This design was run with modified .lib files in place of the original ASAP7 PDK's. Gate delays, capacitances and power were changed (see the excerpt below), so these are not the results of the original ASAP7. The PDK's .lef, .gds and wire RC files are unchanged.

--- src/rtl/serial_word_queue_pkg.sv ---
`default_nettype none
// ============================================================================
// Module      : serial_word_queue_pkg
// Description : Shared types and helpers for the serial word queue.
//               - bit_order_e : placement of the first received serial bit
//               - count_width : width of an occupancy counter for a FIFO of
//                               the given depth (must represent 0..depth)
// Revision    : 1.0 - initial release
// ============================================================================
package serial_word_queue_pkg;

  typedef enum logic {
    MSB_FIRST = 1'b0,  // first bit ends up in bit WIDTH-1
    LSB_FIRST = 1'b1   // first bit ends up in bit 0
  } bit_order_e;

  function automatic int count_width(input int depth);
    return $clog2(depth) + 1;
  endfunction

endpackage
`default_nettype wire

--- src/rtl/sync_fifo.sv ---
`default_nettype none
// ============================================================================
// Module      : sync_fifo
// Description : Single-clock circular-buffer FIFO, first-word-fall-through.
// Ports       : clk, rst_n      - clock, async active-low reset
//               push, push_data - write request and word
//               pop             - read request (ignored when empty)
//               head_data       - head word, 0 when empty
//               empty, full     - status
//               count           - occupancy 0..DEPTH
//               drop            - push refused because full with no pop
// Revision    : 1.0 - initial release
// ============================================================================
module sync_fifo
  import serial_word_queue_pkg::*;
#(
  parameter int WIDTH = 8,
  parameter int DEPTH = 4
) (
  input  logic                          clk,
  input  logic                          rst_n,
  input  logic                          push,
  input  logic [WIDTH-1:0]              push_data,
  input  logic                          pop,
  output logic [WIDTH-1:0]              head_data,
  output logic                          empty,
  output logic                          full,
  output logic [count_width(DEPTH)-1:0] count,
  output logic                          drop
);

  localparam int AW = $clog2(DEPTH);
  localparam int CW = count_width(DEPTH);
  localparam logic [CW-1:0] FULL_COUNT = CW'(DEPTH);

  logic [WIDTH-1:0] mem [DEPTH];
  logic [AW-1:0]    rd_ptr;
  logic [AW-1:0]    wr_ptr;
  logic [CW-1:0]    cnt;
  logic             do_pop;
  logic             do_push;

  assign empty = (cnt == '0);
  assign full  = (cnt == FULL_COUNT);
  assign count = cnt;

  // A pop from a full FIFO frees the slot the simultaneous push needs.
  // When empty, the pop is suppressed and only the push lands.
  assign do_pop  = pop && !empty;
  assign do_push = push && (!full || do_pop);
  assign drop    = push && !do_push;

  // Head is a function of registered state only.
  assign head_data = empty ? '0 : mem[rd_ptr];

  always_ff @(posedge clk or negedge rst_n) begin
    if (!rst_n) begin
      rd_ptr <= '0;
      wr_ptr <= '0;
      cnt    <= '0;
    end else begin
      if (do_pop) begin
        rd_ptr <= rd_ptr + AW'(1);
      end
      if (do_push) begin
        wr_ptr <= wr_ptr + AW'(1);
      end
      if (do_push && !do_pop) begin
        cnt <= cnt + CW'(1);
      end else if (do_pop && !do_push) begin
        cnt <= cnt - CW'(1);
      end
    end
  end

  // Storage carries no reset; empty masks stale contents.
  always_ff @(posedge clk) begin
    if (do_push) begin
      mem[wr_ptr] <= push_data;
    end
  end

endmodule
`default_nettype wire

--- src/rtl/serial_word_queue.sv ---
`default_nettype none
// ============================================================================
// Module      : serial_word_queue
// Description : Serial-to-parallel word assembler feeding a synchronous FIFO,
//               with sticky overflow flag and partial-word flush.
// Ports       : clk, rst_n       - clock, async active-low reset
//               data_in,write_in - serial bit and its strobe
//               flush_in         - drop partial word, clear overflow
//               dequeue_in       - pop head word
//               queue_data_out   - head word (0 when empty)
//               queue_empty_out, queue_full_out, queue_count_out
//               bit_count_out    - bits held in the partial word
//               overflow_out     - sticky: a completed word was dropped
// Revision    : 1.0 - initial release
// ============================================================================
module serial_word_queue
  import serial_word_queue_pkg::*;
#(
  parameter int         WIDTH     = 8,
  parameter int         DEPTH     = 4,
  parameter bit_order_e BIT_ORDER = MSB_FIRST
) (
  input  logic                          clk,
  input  logic                          rst_n,
  input  logic                          data_in,
  input  logic                          write_in,
  input  logic                          flush_in,
  input  logic                          dequeue_in,
  output logic [WIDTH-1:0]              queue_data_out,
  output logic                          queue_empty_out,
  output logic                          queue_full_out,
  output logic [count_width(DEPTH)-1:0] queue_count_out,
  output logic [$clog2(WIDTH)-1:0]      bit_count_out,
  output logic                          overflow_out
);

  localparam int BCW = $clog2(WIDTH);
  localparam logic [BCW-1:0] LAST_BIT = BCW'(WIDTH - 1);

  logic [WIDTH-1:0] shift_reg;
  logic [WIDTH-1:0] next_word;
  logic [BCW-1:0]   bit_cnt;
  logic             overflow;
  logic             take_bit;
  logic             word_done;
  logic             fifo_drop;

  // A flush in the same cycle swallows the strobed bit.
  assign take_bit  = write_in && !flush_in;
  assign word_done = take_bit && (bit_cnt == LAST_BIT);

  // next_word includes the current bit, so a completing strobe pushes the
  // whole word in the same cycle.
  generate
    if (BIT_ORDER == MSB_FIRST) begin : g_msb_first
      assign next_word = {shift_reg[WIDTH-2:0], data_in};
    end else begin : g_lsb_first
      assign next_word = {data_in, shift_reg[WIDTH-1:1]};
    end
  endgenerate

  always_ff @(posedge clk or negedge rst_n) begin
    if (!rst_n) begin
      shift_reg <= '0;
      bit_cnt   <= '0;
    end else if (flush_in) begin
      shift_reg <= '0;
      bit_cnt   <= '0;
    end else if (take_bit) begin
      shift_reg <= word_done ? '0 : next_word;
      bit_cnt   <= word_done ? '0 : bit_cnt + BCW'(1);
    end
  end

  // Flush and push are mutually exclusive, so clear and set never collide.
  always_ff @(posedge clk or negedge rst_n) begin
    if (!rst_n) begin
      overflow <= 1'b0;
    end else if (flush_in) begin
      overflow <= 1'b0;
    end else if (fifo_drop) begin
      overflow <= 1'b1;
    end
  end

  sync_fifo #(
    .WIDTH (WIDTH),
    .DEPTH (DEPTH)
  ) u_fifo (
    .clk       (clk),
    .rst_n     (rst_n),
    .push      (word_done),
    .push_data (next_word),
    .pop       (dequeue_in),
    .head_data (queue_data_out),
    .empty     (queue_empty_out),
    .full      (queue_full_out),
    .count     (queue_count_out),
    .drop      (fifo_drop)
  );

  assign bit_count_out = bit_cnt;
  assign overflow_out  = overflow;

endmodule
`default_nettype wire
--- config.mk ---
export PLATFORM = asap7
export DESIGN_NAME = serial_word_queue
export DESIGN_NICKNAME = d
export VERILOG_FILES = /design/src/rtl/serial_word_queue_pkg.sv /design/src/rtl/sync_fifo.sv /design/src/rtl/serial_word_queue.sv
export SDC_FILE = /design/constraint.sdc
export NUM_CORES = 1
export LEC_CHECK = 0
export ABC_AREA = 1
export BC_NLDM_LIB_FILES = /design/modified/asap7sc7p5t_AO_RVT_FF_nldm_211120.lib /design/modified/asap7sc7p5t_INVBUF_RVT_FF_nldm_220122.lib /design/modified/asap7sc7p5t_OA_RVT_FF_nldm_211120.lib /design/modified/asap7sc7p5t_SIMPLE_RVT_FF_nldm_211120.lib /design/modified/asap7sc7p5t_SEQ_RVT_FF_nldm_220123.lib
export BUFFER_PORTS_ARGS = -buffer_cell BUFx4_ASAP7_75t_R
export CORE_ASPECT_RATIO = 1.75
export CORE_MARGIN = 1
export CORE_UTILIZATION = 55
export CORNER = BC
export DETAILED_ROUTE_END_ITERATION = 10
export PLACE_DENSITY = 0.76
export SLEW_MARGIN = 20
export SYNTH_ARGS = -nofsm -noshare
export SYNTH_HDL_FRONTEND = slang
export SYNTH_SLANG_ARGS = --single-unit
--- constraint.sdc ---
# times in ps, capacitances in fF
create_clock -name clk -period 165 [get_ports clk]
set_input_delay 0 -clock clk [delete_from_list [all_inputs] [get_ports clk]]
set_output_delay 0 -clock clk [all_outputs]
set_load 0.5 [all_outputs]
--- asap7_excerpts/config.mk ---
# From asap7/config.mk (excerpt)
# A value set with ?= is a default, which the design's own settings replace.
export DONT_USE_CELLS          = *x1p*_ASAP7* *xp*_ASAP7*
export DONT_USE_CELLS          += SDF* ICG*
export IO_PLACER_H             ?= M4
export IO_PLACER_V             ?= M5
export MIN_ROUTING_LAYER       ?= M2
export MIN_CLK_ROUTING_LAYER   ?= M4
export MAX_ROUTING_LAYER       ?= M7
--- asap7_excerpts/tech.lef ---
# From asap7/lef/asap7_tech_1x_201209.lef (excerpt)
LAYER M2
  TYPE ROUTING ;
  DIRECTION HORIZONTAL ;
  WIDTH 0.018 ;
  PITCH 0.045 0.036 ;
END M2
LAYER M3
  TYPE ROUTING ;
  DIRECTION VERTICAL ;
  PITCH 0.036 ;
  WIDTH 0.018 ;
END M3
LAYER M4
  TYPE ROUTING ;
  DIRECTION HORIZONTAL ;
  PITCH 0.048 ;
  WIDTH 0.024 ;
END M4
LAYER M5
  TYPE ROUTING ;
  DIRECTION VERTICAL ;
  PITCH 0.048 ;
  WIDTH 0.024 ;
END M5
LAYER M6
  TYPE ROUTING ;
  DIRECTION HORIZONTAL ;
  PITCH 0.064 ;
  WIDTH 0.032 ;
END M6
LAYER M7
  TYPE ROUTING ;
  DIRECTION VERTICAL ;
  PITCH 0.064 ;
  WIDTH 0.032 ;
  TYPE ROUTING ;
  DIRECTION VERTICAL ;
END M7
# From asap7/lef/asap7sc7p5t_28_R_1x_220121a.lef (excerpt)
SITE asap7sc7p5t
  CLASS CORE ;
  SIZE 0.054 BY 0.270 ;
END asap7sc7p5t
--- asap7_excerpts/setRC.tcl ---
# From asap7/setRC.tcl (excerpt)
# Resistance in kohm and capacitance in fF, per um of wire. Final timing uses extracted values instead.
set_layer_rc -layer M2 -resistance 4.62311E-02 -capacitance 1.84542E-01
set_layer_rc -layer M3 -resistance 3.63251E-02 -capacitance 1.53955E-01
set_layer_rc -layer M4 -resistance 2.03083E-02 -capacitance 1.89434E-01
set_layer_rc -layer M5 -resistance 1.93005E-02 -capacitance 1.71593E-01
set_layer_rc -layer M6 -resistance 1.18619E-02 -capacitance 1.76146E-01
set_layer_rc -layer M7 -resistance 1.25311E-02 -capacitance 1.47030E-01
set_wire_rc -signal -resistance 3.23151E-02 -capacitance 1.73323E-01
set_wire_rc -clock -resistance 5.13971E-02 -capacitance 1.44549E-01
--- asap7_excerpts/modified/cells.lib ---
/* modified .lib (not the original values) */
/* An excerpt, not the whole library; the values are the modified ones that the flow read. It holds,
   for a selection of cell families, the type with the most instances after synthesis of the first
   run. It also covers part of the worst setup path after layout of the first run. Some of that
   path's arcs have their delay table, with only the index points near the path's slews and loads.
   Of an arc's conditions, only those that set its delay on the path are kept. Further tables are
   examples, with their first few index points only. Units and nominal conditions, the same in each
   file, are given once. Other cells, attributes and tables are omitted. */
/* /design/modified/asap7sc7p5t_AO_RVT_FF_nldm_211120.lib (modified) */
library (asap7sc7p5t_AO_RVT_FF_nldm_211120) {
  delay_model : table_lookup;
  capacitive_load_unit (1,ff);
  leakage_power_unit : "1pW";
  time_unit : "1ps";
  voltage_unit : "1V";
  nom_voltage : 0.77;
  lu_table_template (delay_template_7x7_x1) {
    variable_1 : input_net_transition;
    variable_2 : total_output_net_capacitance;
  }
  power_lut_template (power_template_7x7_x1) {
    variable_1 : input_transition_time;
    variable_2 : total_output_net_capacitance;
  }
  cell (AOI21x1_ASAP7_75t_R) {
    area : 0.11664;
    leakage_power () {
      value : 160.777;
    }
    pin (Y) {
      direction : output;
      function : "(!A1 * !B) + (!A2 * !B)";
      timing () {
        related_pin : "B";
        timing_sense : negative_unate;
        timing_type : combinational;
        when : "(A1 * !A2)";
        cell_rise (delay_template_7x7_x1) {
          index_1 ("5, 10, 20");
          index_2 ("1.44, 2.88, 5.76");
          values ( \
            "7.19742, 10.054, 15.6327", \
            "8.33158, 11.1712, 16.7772", \
            "10.5296, 13.5902, 19.2214" \
          );
        }
      }
      internal_power () {
        related_pin : "B";
        when : "(!A1 * !A2)";
        rise_power (power_template_7x7_x1) {
          index_1 ("5, 10");
          index_2 ("0.36, 0.72, 1.44");
          values ( \
            "0.2436, 0.247186, 0.250914", \
            "0.239501, 0.24149, 0.245" \
          );
        }
      }
    }
    pin (A1) {
      direction : input;
      capacitance : 1.1902;
    }
    pin (A2) {
      direction : input;
      capacitance : 1.04618;
    }
    pin (B) {
      direction : input;
      capacitance : 1.19196;
    }
  }
}
/* /design/modified/asap7sc7p5t_INVBUF_RVT_FF_nldm_220122.lib (modified) */
library (asap7sc7p5t_INVBUF_RVT_FF_nldm_211120) {
  lu_table_template (delay_template_7x7_x1) {
    variable_1 : input_net_transition;
    variable_2 : total_output_net_capacitance;
  }
  cell (BUFx2_ASAP7_75t_R) {
    area : 0.0729;
    leakage_power () {
      value : 189.613;
    }
    pin (Y) {
      direction : output;
      function : "A";
    }
    pin (A) {
      direction : input;
      capacitance : 0.600124;
    }
  }
  cell (BUFx3_ASAP7_75t_R) {
    area : 0.08748;
    pin (Y) {
      direction : output;
      function : "A";
      timing () {
        related_pin : "A";
        timing_sense : positive_unate;
        timing_type : combinational;
        cell_fall (delay_template_7x7_x1) {
          index_1 ("20, 40");
          index_2 ("2.88, 5.76");
          values ( \
            "19.9598, 22.8917", \
            "25.049, 28.1109" \
          );
        }
      }
    }
    pin (A) {
      direction : input;
      capacitance : 0.721254;
    }
  }
  cell (INVx1_ASAP7_75t_R) {
    area : 0.04374;
    leakage_power () {
      value : 36.204;
    }
    pin (Y) {
      direction : output;
      function : "!A";
    }
    pin (A) {
      direction : input;
      capacitance : 0.765762;
    }
  }
  cell (INVx4_ASAP7_75t_R) {
    area : 0.08748;
    pin (Y) {
      direction : output;
      function : "!A";
      timing () {
        related_pin : "A";
        timing_sense : negative_unate;
        timing_type : combinational;
        cell_fall (delay_template_7x7_x1) {
          index_1 ("20, 40");
          index_2 ("2.88, 5.76, 11.52, 23.04");
          values ( \
            "7.344, 10.2427, 14.7083, 21.8643", \
            "9.18908, 13.105, 19.0645, 28.0301" \
          );
        }
      }
    }
    pin (A) {
      direction : input;
      capacitance : 2.9045;
    }
  }
}
/* /design/modified/asap7sc7p5t_OA_RVT_FF_nldm_211120.lib (modified) */
library (asap7sc7p5t_OA_RVT_FF_nldm_211120) {
  lu_table_template (delay_template_7x7_x1) {
    variable_1 : input_net_transition;
    variable_2 : total_output_net_capacitance;
  }
  cell (OA21x2_ASAP7_75t_R) {
    area : 0.10206;
    leakage_power () {
      value : 132.6;
    }
    pin (Y) {
      direction : output;
      function : "(A1 * B) + (A2 * B)";
      timing () {
        related_pin : "A1";
        timing_sense : positive_unate;
        timing_type : combinational;
        cell_rise (delay_template_7x7_x1) {
          index_1 ("5, 10, 20");
          index_2 ("1.44, 2.88");
          values ( \
            "19.0939, 22.1833", \
            "20.8781, 23.9682", \
            "24.2987, 27.357" \
          );
        }
      }
    }
    pin (A1) {
      direction : input;
      capacitance : 0.766763;
    }
    pin (A2) {
      direction : input;
      capacitance : 0.804128;
    }
    pin (B) {
      direction : input;
      capacitance : 0.789038;
    }
  }
}
/* /design/modified/asap7sc7p5t_SIMPLE_RVT_FF_nldm_211120.lib (modified) */
library (asap7sc7p5t_SIMPLE_RVT_FF_nldm_250407) {
  lu_table_template (delay_template_7x7) {
    variable_1 : input_net_transition;
    variable_2 : total_output_net_capacitance;
  }
  power_lut_template (power_template_7x7) {
    variable_1 : input_transition_time;
    variable_2 : total_output_net_capacitance;
  }
  cell (AND3x1_ASAP7_75t_R) {
    area : 0.08748;
    cell_leakage_power : 63.8375;
    leakage_power () {
      value : 63.8375;
    }
    pin (Y) {
      direction : output;
      function : "(A * B * C)";
      timing () {
        related_pin : "A";
        timing_sense : positive_unate;
        timing_type : combinational;
        cell_rise (delay_template_7x7) {
          index_1 ("5, 10, 20");
          index_2 ("0.72, 1.44");
          values ( \
            "11.7051, 13.6075", \
            "12.6383, 14.5301", \
            "14.488, 16.3897" \
          );
        }
      }
      internal_power () {
        related_pin : "C";
        rise_power (power_template_7x7) {
          index_1 ("5, 10, 20");
          index_2 ("0.72, 1.44");
          values ( \
            "0.296942, 0.305006", \
            "0.288187, 0.296164", \
            "0.280063, 0.285281" \
          );
        }
      }
    }
    pin (A) {
      direction : input;
      capacitance : 0.855852;
    }
    pin (B) {
      direction : input;
      capacitance : 0.802306;
    }
    pin (C) {
      direction : input;
      capacitance : 0.845496;
    }
  }
  cell (NAND2x1_ASAP7_75t_R) {
    area : 0.08748;
    cell_leakage_power : 105.883;
    leakage_power () {
      value : 105.883;
    }
    pin (Y) {
      direction : output;
      function : "(!A) + (!B)";
    }
    pin (A) {
      direction : input;
      capacitance : 1.41346;
    }
    pin (B) {
      direction : input;
      capacitance : 1.41552;
    }
  }
  cell (NAND3x2_ASAP7_75t_R) {
    area : 0.2916;
    pin (Y) {
      direction : output;
      function : "(!A) + (!B) + (!C)";
      timing () {
        related_pin : "B";
        timing_sense : negative_unate;
        timing_type : combinational;
        cell_rise (delay_template_7x7) {
          index_1 ("10, 20");
          index_2 ("5.76, 11.52");
          values ( \
            "11.8597, 17.2975", \
            "14.1745, 19.6284" \
          );
        }
      }
    }
    pin (A) {
      direction : input;
      capacitance : 3.78734;
    }
    pin (B) {
      direction : input;
      capacitance : 3.69543;
    }
    pin (C) {
      direction : input;
      capacitance : 3.42866;
    }
  }
  cell (NOR2x2_ASAP7_75t_R) {
    area : 0.1458;
    cell_leakage_power : 93.5833;
    leakage_power () {
      value : 93.5833;
    }
    pin (Y) {
      direction : output;
      function : "(!A * !B)";
      timing () {
        related_pin : "A";
        timing_sense : negative_unate;
        timing_type : combinational;
        cell_rise (delay_template_7x7) {
          index_1 ("5, 10");
          index_2 ("1.44, 2.88, 5.76");
          values ( \
            "5.12228, 6.56842, 9.39217", \
            "6.02362, 7.5201, 10.361" \
          );
        }
      }
    }
    pin (A) {
      direction : input;
      capacitance : 2.97272;
    }
    pin (B) {
      direction : input;
      capacitance : 3.13948;
    }
  }
  cell (TIEHIx1_ASAP7_75t_R) {
    area : 0.04374;
    cell_leakage_power : 1.53078;
    leakage_power () {
      value : 1.53078;
    }
    pin (H) {
      direction : output;
      function : "1";
    }
  }
  cell (XOR2x2_ASAP7_75t_R) {
    area : 0.16038;
    cell_leakage_power : 257.084;
    leakage_power () {
      value : 257.084;
    }
    pin (Y) {
      direction : output;
      function : "(A * !B) + (!A * B)";
      timing () {
        related_pin : "A";
        timing_sense : non_unate;
        timing_type : combinational;
        cell_rise (delay_template_7x7) {
          index_1 ("5, 10, 20");
          index_2 ("1.44, 2.88, 5.76");
          values ( \
            "20.185, 22.444, 26.2896", \
            "21.4671, 23.7298, 27.5746", \
            "23.697, 25.9616, 29.8088" \
          );
        }
      }
    }
    pin (A) {
      direction : input;
      capacitance : 0.955993;
    }
    pin (B) {
      direction : input;
      capacitance : 1.03847;
    }
  }
}
/* /design/modified/asap7sc7p5t_SEQ_RVT_FF_nldm_220123.lib (modified) */
library (asap7sc7p5t_SEQ_RVT_FF_nldm_220123) {
  lu_table_template (delay_template_7x7) {
    variable_1 : input_net_transition;
    variable_2 : total_output_net_capacitance;
  }
  power_lut_template (passive_power_template_7x1) {
    variable_1 : input_transition_time;
  }
  cell (DFFASRHQNx1_ASAP7_75t_R) {
    area : 0.37908;
    pin (QN) {
      direction : output;
      function : "IQN";
      timing () {
        related_pin : "CLK";
        timing_sense : non_unate;
        timing_type : rising_edge;
        cell_fall (delay_template_7x7) {
          index_1 ("20, 40");
          index_2 ("2.88, 5.76");
          values ( \
            "43.9452, 52.2278", \
            "47.5036, 55.7928" \
          );
        }
      }
    }
    pin (CLK) {
      direction : input;
      capacitance : 0.49812;
    }
    pin (D) {
      direction : input;
      capacitance : 0.617195;
    }
    pin (RESETN) {
      direction : input;
      capacitance : 0.79488;
    }
    pin (SETN) {
      direction : input;
      capacitance : 1.15282;
    }
    ff (IQN,IQNN) {
      clear : "!SETN";
      clocked_on : "CLK";
      next_state : "!D";
      preset : "!RESETN";
    }
  }
  cell (DFFHQNx1_ASAP7_75t_R) {
    area : 0.2916;
    leakage_power () {
      value : 278.791;
    }
    pin (QN) {
      direction : output;
      function : "IQN";
    }
    pin (CLK) {
      direction : input;
      capacitance : 0.51679;
      internal_power () {
        when : "(!D * !QN)";
        fall_power (passive_power_template_7x1) {
          index_1 ("5, 10");
          values ( \
            "0.518256, 0.514073" \
          );
        }
      }
    }
    pin (D) {
      direction : input;
      capacitance : 0.615136;
    }
    ff (IQN,IQNN) {
      clocked_on : "CLK";
      next_state : "!D";
    }
  }
}
# results with the modified .lib
# The excerpt's cells in the synthesized netlist of the first run
# synth_cells_by_type
cell	count	total_area_um2
AOI21x1	41	4.782
AND3x1	34	2.974
DFFHQNx1	32	9.331
INVx1	21	0.919
DFFASRHQNx1	18	6.823
NAND2x1	11	0.962
BUFx2	6	0.437
NOR2x2	4	0.583
XOR2x2	3	0.481
NAND3x2	1	0.292
OA21x2	1	0.102
BUFx3	1	0.087
INVx4	1	0.087
TIEHIx1	1	0.044
other types (13)	78	8.617
total	253	36.523

# Slew, load and delay along the final worst setup path of the first run
# Extracted parasitics: loads include the wires, and delays are computed at the effective capacitance, not at the whole load.
# layout_path_start
path_kind	register -> output
launch_clock_arrival_ps	45.9
# layout_arcs
cell	arc	edge_in_out	wire_delay_in_ps	input_transition_ps	output_load_fF	cell_delay_ps
DFFASRHQNx1	CLK->QN	rise->fall	0.0	33.7	3.53	48.1
BUFx3	A->Y	fall->fall	0.2	26.6	4.73	23.3
NAND3x2	B->Y	fall->rise	0.4	13.3	6.41	13.0
INVx4	A->Y	rise->fall	0.7	20.8	7.39	10.8
AOI21x1	B->Y	fall->rise	2.0	17.2	1.73	10.4
BUFx4f	A->Y	rise->rise	0.3	13.3	0.60	13.9
# layout_path_end
arrival_time_ps	169.1
required_time_ps	165.0
slack_ps	-4.1

# results with the modified .lib
==> out/qor.txt, run 1 <==
========================================================================================
Synth unique cells                                                                    27
Dominant combinational cell family by area after synthesis                  compound AO/OA/AOI/OAI gates
Run status                                                                  finished, violations left
Slew margin rel.                                                                   0.791
Synthesized area divided by synthesized cell count                           0.144 sq um
Post-layout instance area                                                     44.7 sq um
Routability congestion estimate from global placement                              0.542
# nets final                                                                         325
Post-layout minimum cycle time                                                    169 ps
VDD IR-drop max                                                                  7.38 mV
Routed WL                                                                         678 um
Final critical-path setup slack                                                 -4.08 ps
Gate count of the mapped netlist                                                     253
Placed Area                                                                   41.5 sq um
Total half-perimeter wirelength after legalization and detailed placement         516 um
Top cells by instance count after synthesis                                 AOI21x1_ASAP7_75t_R (41), AO21x1_ASAP7_75t_R (38), AND3x1_ASAP7_75t_R (34)
Tightest Pin Transition                                                          66.8 ps
Final-layout fill cell count                                                         339
Buffer type at the clock tree root                                          BUFx2_ASAP7_75t_R
Max-capacitance violation count                                                        0
Synthesized-area fraction occupied by xor and xnor cells                          0.0180
Leakage power of the design                                                    0.0492 uW
Post-synthesis adder-cell area fraction                                                0
Diodes inserted                                                                        0
Synth Flop Type                                                             DFFHQNx1_ASAP7_75t_R
Worst reg2reg setup slack                                                           2 ps
Warnings from Yosys                                                                    1
Part of the Yosys area used for sequential elements                                0.442
Violations in the final reports                                             negative setup slack
Starting DRC count in detailed routing                                                37
Clock insertion delay at the later pin of the skew report                          47 ps
Number of flip-flops in the largest register                                          32
First-pass GRT wire length                                                       1090 um
Number of cells on the worst hold path                                                 5
Complex-gate fraction of the synthesized area                                      0.253
Area delta synth->final                                                            22.4%
Setup crit start kind                                                          flip-flop
Count of final max-slew check failures                                                 0
Final std cells w/o fill                                                             398
Library cell with the highest instance count after synthesis                AOI21x1_ASAP7_75t_R
Antenna viol nets, final                                                               0
Final Hold Slack                                                                 2.32 ps
Maximum fanout encountered on the critical timing path                                 5
DIE HEIGHT                                                                       12.8 um
Cell Pwr Density                                                            28700 nW/um^2
Bufs on Longest Clock Path                                                             2
Total area of multi-input combinational cells                                 17.7 sq um
FF+latch count, synth                                                                 50
Global-route usage over all layers                                                0.0836
Count of buffers from port buffering                                                  22
Total vias in the final route                                                       2443
Die Width                                                                        8.16 um
Floorplan Core Area                                                           64.3 sq um
Number of instances in the placed design                                             370
Share of final-layout standard cells stronger than drive strength 1                0.294
1st-pass router iterations                                                             3
Reg clk slew, reported paths                                                       37 ps
Sinks on the clock net                                                                50
Vias in the first global route                                                      2317
Standard-cell rows                                                                    39
Largest net degree at the start of global routing                                     19
Share of the cycle needed by the critical path after routing                        1.02
Source of the worst register-to-register timing path                        u_fifo.count[0]$_DFFE_PN0P_
DRC violations left                                                                    0
TritonCTS clock tree                                                                done
Top post-synthesis cells by area                                            DFFHQNx1_ASAP7_75t_R (26%), DFFASRHQNx1_ASAP7_75t_R (19%), AOI21x1_ASAP7_75t_R (13%), AO21x1_ASAP7_75t_R (9.1%), AND3x1_ASAP7_75t_R (8.1%)
Leading area contributor after synthesis                                    DFFHQNx1_ASAP7_75t_R
Power consumption                                                                1280 uW
Post-synthesis instance area                                                  36.5 sq um
Category of the critical setup timing path                                  flip-flop to output port
R2R depth                                                                              8
Initial core utilization                                                           0.568
Endpoint of the worst register-to-register path                             u_fifo.count[2]$_DFFE_PN0P_
Class of the tightest hold or removal check                                 input port to flip-flop
Arrival time at the worst endpoint                                                169 ps
Fraction of synthesized cell area taken by the top area cell type                  0.255
Post-synthesis simple-gate area fraction                                           0.210
Fmax                                                                            5910 MHz
Hold Path End                                                               u_fifo.mem[1][0]$_DFFE_PP_
Data required time at the worst endpoint                                          165 ps
Final setup violation count                                                            8
Number of buffers created by CTS                                                       5
Die footprint                                                                  104 sq um
Async S/R FF share, synth                                                          0.360
Number of hold violations in the final report                                          0
Detail-routed net length per standard cell                                       1.70 um
Overflow left after global routing                                                     0
Unrepaired setup endpoints after global routing                                      yes
Mean number of vias per cell                                                        6.14
HP Start                                                                         data_in
Number of primary I/O pins                                                            23
Worst clock skew                                                                 5.53 ps
Critical Path End Type                                                       output port
Number of H-tree levels                                                                2
Area of all sequential standard cells                                         16.2 sq um
========================================================================================
==> layout make-up <==
| class | count | share of cell area |
|---|---|---|
| well taps | 78 | 0.0509 |
| flip-flops and latches | 50 | 0.361 |
| repair inverters | 1 | 0.00163 |
| inverters | 25 | 0.0287 |
| multi-input cells | 164 | 0.397 |
| tie cells | 18 | 0.0176 |
| clock buffers | 8 | 0.0192 |
| repair buffers | 54 | 0.124 |
==> cells by family after synthesis <==
family	after synthesis
AOI/OAI and AO/OA	89
and+or+nand+nor	71
DFF	50
buffers and inverters	38
xor gates and xnor gates	4
other	1
==> metal layers <==
layer,GRT usage,wire length [um],up-vias
M7,0,0,-
M6,0,0,0
M5,0.0275,13,0
M4,0.0234,46,16
M3,0.201,401,107
M2,0.151,217,1344
M1,-,-,976
==> where the power goes <==
group          leakage, uW  switching [uW]  internal [uW]
logic               0.0368             372            313
clock network      0.00145             146           95.4
registers           0.0110            35.5            320
total               0.0492             554            729
==> worst max-delay path, stage by stage (launching register included) <==
cell	delay, ps
DFFASRHQNx1_ASAP7_75t_R	48
BUFx3_ASAP7_75t_R	23
NAND3x2_ASAP7_75t_R	13
INVx4_ASAP7_75t_R	11
AOI21x1_ASAP7_75t_R	10
BUFx4f_ASAP7_75t_R	14
==> cells in the final DEF (no fill, tap or decap), types with 2 or more instances in the layout <==
master,instances
AOI21x1_ASAP7_75t_R,41
NAND3x2_ASAP7_75t_R,2
BUFx2_ASAP7_75t_R,19
INVx3_ASAP7_75t_R,3
BUFx4_ASAP7_75t_R,14
NAND2x2_ASAP7_75t_R,8
AND3x1_ASAP7_75t_R,33
INVx4_ASAP7_75t_R,2
AO32x1_ASAP7_75t_R,9
NOR2x1_ASAP7_75t_R,3
INVx1_ASAP7_75t_R,18
BUFx12f_ASAP7_75t_R,2
TIEHIx1_ASAP7_75t_R,18
XOR2x2_ASAP7_75t_R,3
DFFHQNx1_ASAP7_75t_R,32
DFFASRHQNx1_ASAP7_75t_R,18
NAND3x1_ASAP7_75t_R,3
BUFx4f_ASAP7_75t_R,8
INVx2_ASAP7_75t_R,3
AND2x2_ASAP7_75t_R,4
BUFx6f_ASAP7_75t_R,4
NOR2x2_ASAP7_75t_R,4
NAND2x1_ASAP7_75t_R,11
AO21x1_ASAP7_75t_R,38
BUFx3_ASAP7_75t_R,14
==> what timing repair did <==
| action | 4_1_cts | 5_1_grt |
|---|---|---|
| resized for setup | 19 | 4 |
| pin swaps | 2 | 4 |
| cloned | 1 | 0 |
| hold endpoints to repair | 38 | 4 |
| setup buffers | 2 | 5 |
| setup endpoints to repair | 9 | 42 |
| hold buffers | 12 | 1 |
==> stage by stage <==
step                      TNS, ps  utilization  worst slack, ps
after floorplan                 0            -             20.8
after global placement          0        0.646             8.26
after detailed placement        0        0.646             7.72
after CTS                   -38.1        0.684            -7.31
after global routing        -89.6        0.696            -12.7
final                       -17.1        0.696            -4.08
==> how the worst max path moves through the flow <==
| stage | start | endpoint | cells past startpoint |
|---|---|---|---|
| 3_5_place_dp | bit_count_out[0]$_DFFE_PN0P_ | u_fifo.mem[2][6]$_DFFE_PP_ | 6 |
| 4_1_cts | u_fifo.count[1]$_DFFE_PN0P_ | queue_data_out[5] | 5 |
| 2_1_floorplan | bit_count_out[2]$_DFFE_PN0P_ | u_fifo.mem[2][0]$_DFFE_PP_ | 7 |
| 5_1_grt | u_fifo.count[0]$_DFFE_PN0P_ | queue_data_out[5] | 5 |
| 6_report | u_fifo.count[0]$_DFFE_PN0P_ | queue_data_out[5] | 5 |
| 3_3_place_gp | bit_count_out[0]$_DFFE_PN0P_ | u_fifo.mem[2][6]$_DFFE_PP_ | 6 |
Note: power is estimated with default switching activity, not from simulation.
==> inputs of run 2 (changes only) <==
--- a/config.mk
+++ b/config.mk
@@ -13,6 +13,7 @@
 export CORE_UTILIZATION = 55
 export CORNER = BC
 export DETAILED_ROUTE_END_ITERATION = 10
+export GPL_ROUTABILITY_DRIVEN = 0
 export PLACE_DENSITY = 0.76
 export SLEW_MARGIN = 20
 export SYNTH_ARGS = -nofsm -noshare
==> constraint.sdc (replaced) <==
# times in ps, capacitances in fF
create_clock -name clk -period 165 [get_ports clk]
set_input_delay 0 -clock clk [delete_from_list [all_inputs] [get_ports clk]]
set_output_delay 0 -clock clk [all_outputs]
set_load 1 [all_outputs]
# results with the modified .lib
==> run 2 against run 1 <==
The flow still finishes with violations (negative setup slack); sequential cell count unchanged; cell area up 1.4%; clock skew down 0.49 ps; worst hold slack better by 1.3 ps; core utilization up 1.0 points; die area unchanged; highest routed layer unchanged.
==> out/qor.txt, run 2 (synthesized netlist as in run 1, its figures left out) <==
========================================================================================
Run status                                                                  finished, violations left   unchanged
Violations in the final reports                                             negative setup slack   unchanged
Die Width                                                                        8.16 um   unchanged
Die footprint                                                                  104 sq um   unchanged
HP Start                                                                        write_in   was data_in
Cell Pwr Density                                                            29500 nW/um^2   was 28700 nW/um^2
Most used cell, CP                                                          AO21x1_ASAP7_75t_R
First-pass GRT wire length                                                       1110 um   was 1090 um
Launching element of the worst setup path                                   u_fifo.rd_ptr[1]$_DFFE_PN0P_   was u_fifo.count[0]$_DFFE_PN0P_
Maximum fanout encountered on the critical timing path                                17   was 5
CP top delay family                                                           flip-flops   unchanged
TritonCTS clock tree                                                                done   unchanged
Number of flip-flops in the largest register                                          32   unchanged
Stage delay of the slowest cell on the critical path                               47 ps   was 48 ps
Category of the critical setup timing path                                  flip-flop to output port   unchanged
Count of buffers from port buffering                                                  22   unchanged
Highest-count cells in the layout ignoring fill and taps                    AOI21x1_ASAP7_75t_R (41), AO21x1_ASAP7_75t_R (38), AND3x1_ASAP7_75t_R (33), DFFHQNx1_ASAP7_75t_R (32), BUFx2_ASAP7_75t_R (19)   unchanged
Number of instances in the placed design                                             370   unchanged
Slew margin rel.                                                                   0.796   was 0.791
Minimum setup slack after placement                                              7.85 ps   was 7.72 ps
Sinks on the clock net                                                                50   unchanged
Unrepaired setup endpoints after global routing                                      yes   unchanged
# nets final                                                                         331   was 325
Tightest Pin Transition                                                          65.2 ps   was 66.8 ps
Buffer type at the clock tree root                                          BUFx2_ASAP7_75t_R   unchanged
Most common cell after layout, fill and taps aside                          AOI21x1_ASAP7_75t_R   unchanged
Count of final max-slew check failures                                                 0   unchanged
Largest net degree at the start of global routing                                     19   unchanged
Number of buffers created by CTS                                                       5   unchanged
DRC violations left                                                                    0   unchanged
Number of hold violations in the final report                                          0   unchanged
Critical Path End Type                                                       output port   unchanged
Total half-perimeter wirelength after legalization and detailed placement         512 um   was 516 um
Starting DRC count in detailed routing                                                52   was 37
Fmax                                                                            6020 MHz   was 5910 MHz
Number of H-tree levels                                                                2   unchanged
Mean number of vias per cell                                                        6.03   was 6.14
Overflow left after global routing                                                     0   unchanged
Total vias in the final route                                                       2436   was 2443
Routed WL                                                                         667 um   was 678 um
Vias in the first global route                                                      2415   was 2317
Setup crit start kind                                                          flip-flop   unchanged
Number of primary I/O pins                                                            23   unchanged
Critical path, cell by cell                                                 BUFx6f, AO21x1, AO21x1, AOI21x1, BUFx4f   was BUFx3, NAND3x2, INVx4, AOI21x1, BUFx4f
Detail-routed net length per standard cell                                       1.65 um   was 1.70 um
1st-pass router iterations                                                             3   unchanged
Max-capacitance violation count                                                        0   unchanged
Final critical-path setup slack                                                 -1.21 ps   was -4.08 ps
Diodes inserted                                                                        0   unchanged
Share of the cycle needed by the critical path after routing                        1.01   was 1.02
Post-layout minimum cycle time                                                    166 ps   was 169 ps
Antenna viol nets, final                                                               0   unchanged
DIE HEIGHT                                                                       12.8 um   unchanged
Data required time at the worst endpoint                                          165 ps   about the same
Clock insertion delay at the later pin of the skew report                          47 ps   about the same
Arrival time at the worst endpoint                                                166 ps   was 169 ps
Slowest stage cell, crit path                                               DFFASRHQNx1_ASAP7_75t_R   unchanged
Initial core utilization                                                           0.568   unchanged
Leakage power of the design                                                    0.0504 uW   was 0.0492 uW
VDD IR-drop max                                                                  6.05 mV   was 7.38 mV
Area delta synth->final                                                            24.2%   was 22.4%
Final setup violation count                                                            2   was 8
Global-route usage over all layers                                                0.0829   was 0.0836
Reg clk slew, reported paths                                                       37 ps   about the same
Final std cells w/o fill                                                             404   was 398
Floorplan Core Area                                                           64.3 sq um   unchanged
Class of the tightest hold or removal check                                 input port to flip-flop   unchanged
Source of the worst register-to-register timing path                        u_fifo.count[2]$_DFFE_PN0P_   was u_fifo.count[0]$_DFFE_PN0P_
Bufs on Longest Clock Path                                                             2   unchanged
Buf+Inv Stages, Crit Path                                                              2   was 3
Standard-cell rows                                                                    39   unchanged
Share of final-layout standard cells stronger than drive strength 1                0.310   was 0.294
Worst clock skew                                                                 5.04 ps   was 5.53 ps
========================================================================================
## run 2: cell count changes in the layout (fill, tap and decap cells not counted), sizes merged
cell / change
INV: +1
BUF: +5
## run 2: layer usage
layer,vias to the layer above,GRT usage,routed length (um)
M5,0,0.0246,16
M3,82,0.196,392
M6,0,0,0
M7,-,0,0
M4,17,0.0257,36
M1,988,-,-
M2,1349,0.154,222
## run 2: cell type report
type	count	area, sq um
fill	320	18.9
clock inverter	1	0.0729
clock buffer	7	0.802
tie	18	0.787
sequential	50	16.2
multi-input combinational	164	17.7
timing repair inverter	1	0.0729
timing repair buffer	60	6.15
inverter	25	1.30
tap	78	2.27
## run 2: tightest hold or removal path, stage by stage
cell and delay (ps):
BUFx2_ASAP7_75t_R 11, BUFx4_ASAP7_75t_R 20, NAND2x2_ASAP7_75t_R 9, INVx4_ASAP7_75t_R 10, AO21x1_ASAP7_75t_R 12
## run 2: final timing paths
kind                                                endpoint  slack (ps)  cells after the start
worst min-delay path            bit_count_out[0]$_DFFE_PN0P_           4                      5
worst max-delay path                       queue_data_out[4]          -1                      5
worst max register to register   u_fifo.count[2]$_DFFE_PN0P_           6                      7
min in group asynchronous       bit_count_out[0]$_DFFE_PN0P_          13                      5
max in group asynchronous       u_fifo.rd_ptr[0]$_DFFE_PN0P_         130                      5
worst min register to register    u_fifo.mem[0][3]$_DFFE_PP_          30                      1
## run 2: through the flow
stage / power (uW) / cell area, sq um / hold slack [ps] / TNS [ps] / util
finish: 1340 / 45.4 / 3.60 / -2.04 / 0.706
global route: 1390 / 45.4 / 1.66 / -49.3 / 0.706
CTS: 1310 / 44.1 / 0.656 / -46.1 / 0.687
detailed placement: 998 / 41.5 / 12.8 / 0 / 0.646
global placement: 995 / 41.5 / 12.9 / 0 / 0.646
floorplan: 813 / 37.3 / -14.5 / 0 / -
## run 2: report_power, final
group / internal (uW) / switching (uW)
clock: 95.0 / 152
combinational: 340 / 399
sequential: 320 / 30.5
## run 2: what timing repair did
action                                  4_1_cts  5_1_grt
setup buffers                                 3        8
gates cloned                                  1        0
endpoints found under the hold margin        38        3
hold buffers                                 12        2
pin swaps                                     3        4
endpoints found under the setup margin        9       40
gates resized for setup                      21        7
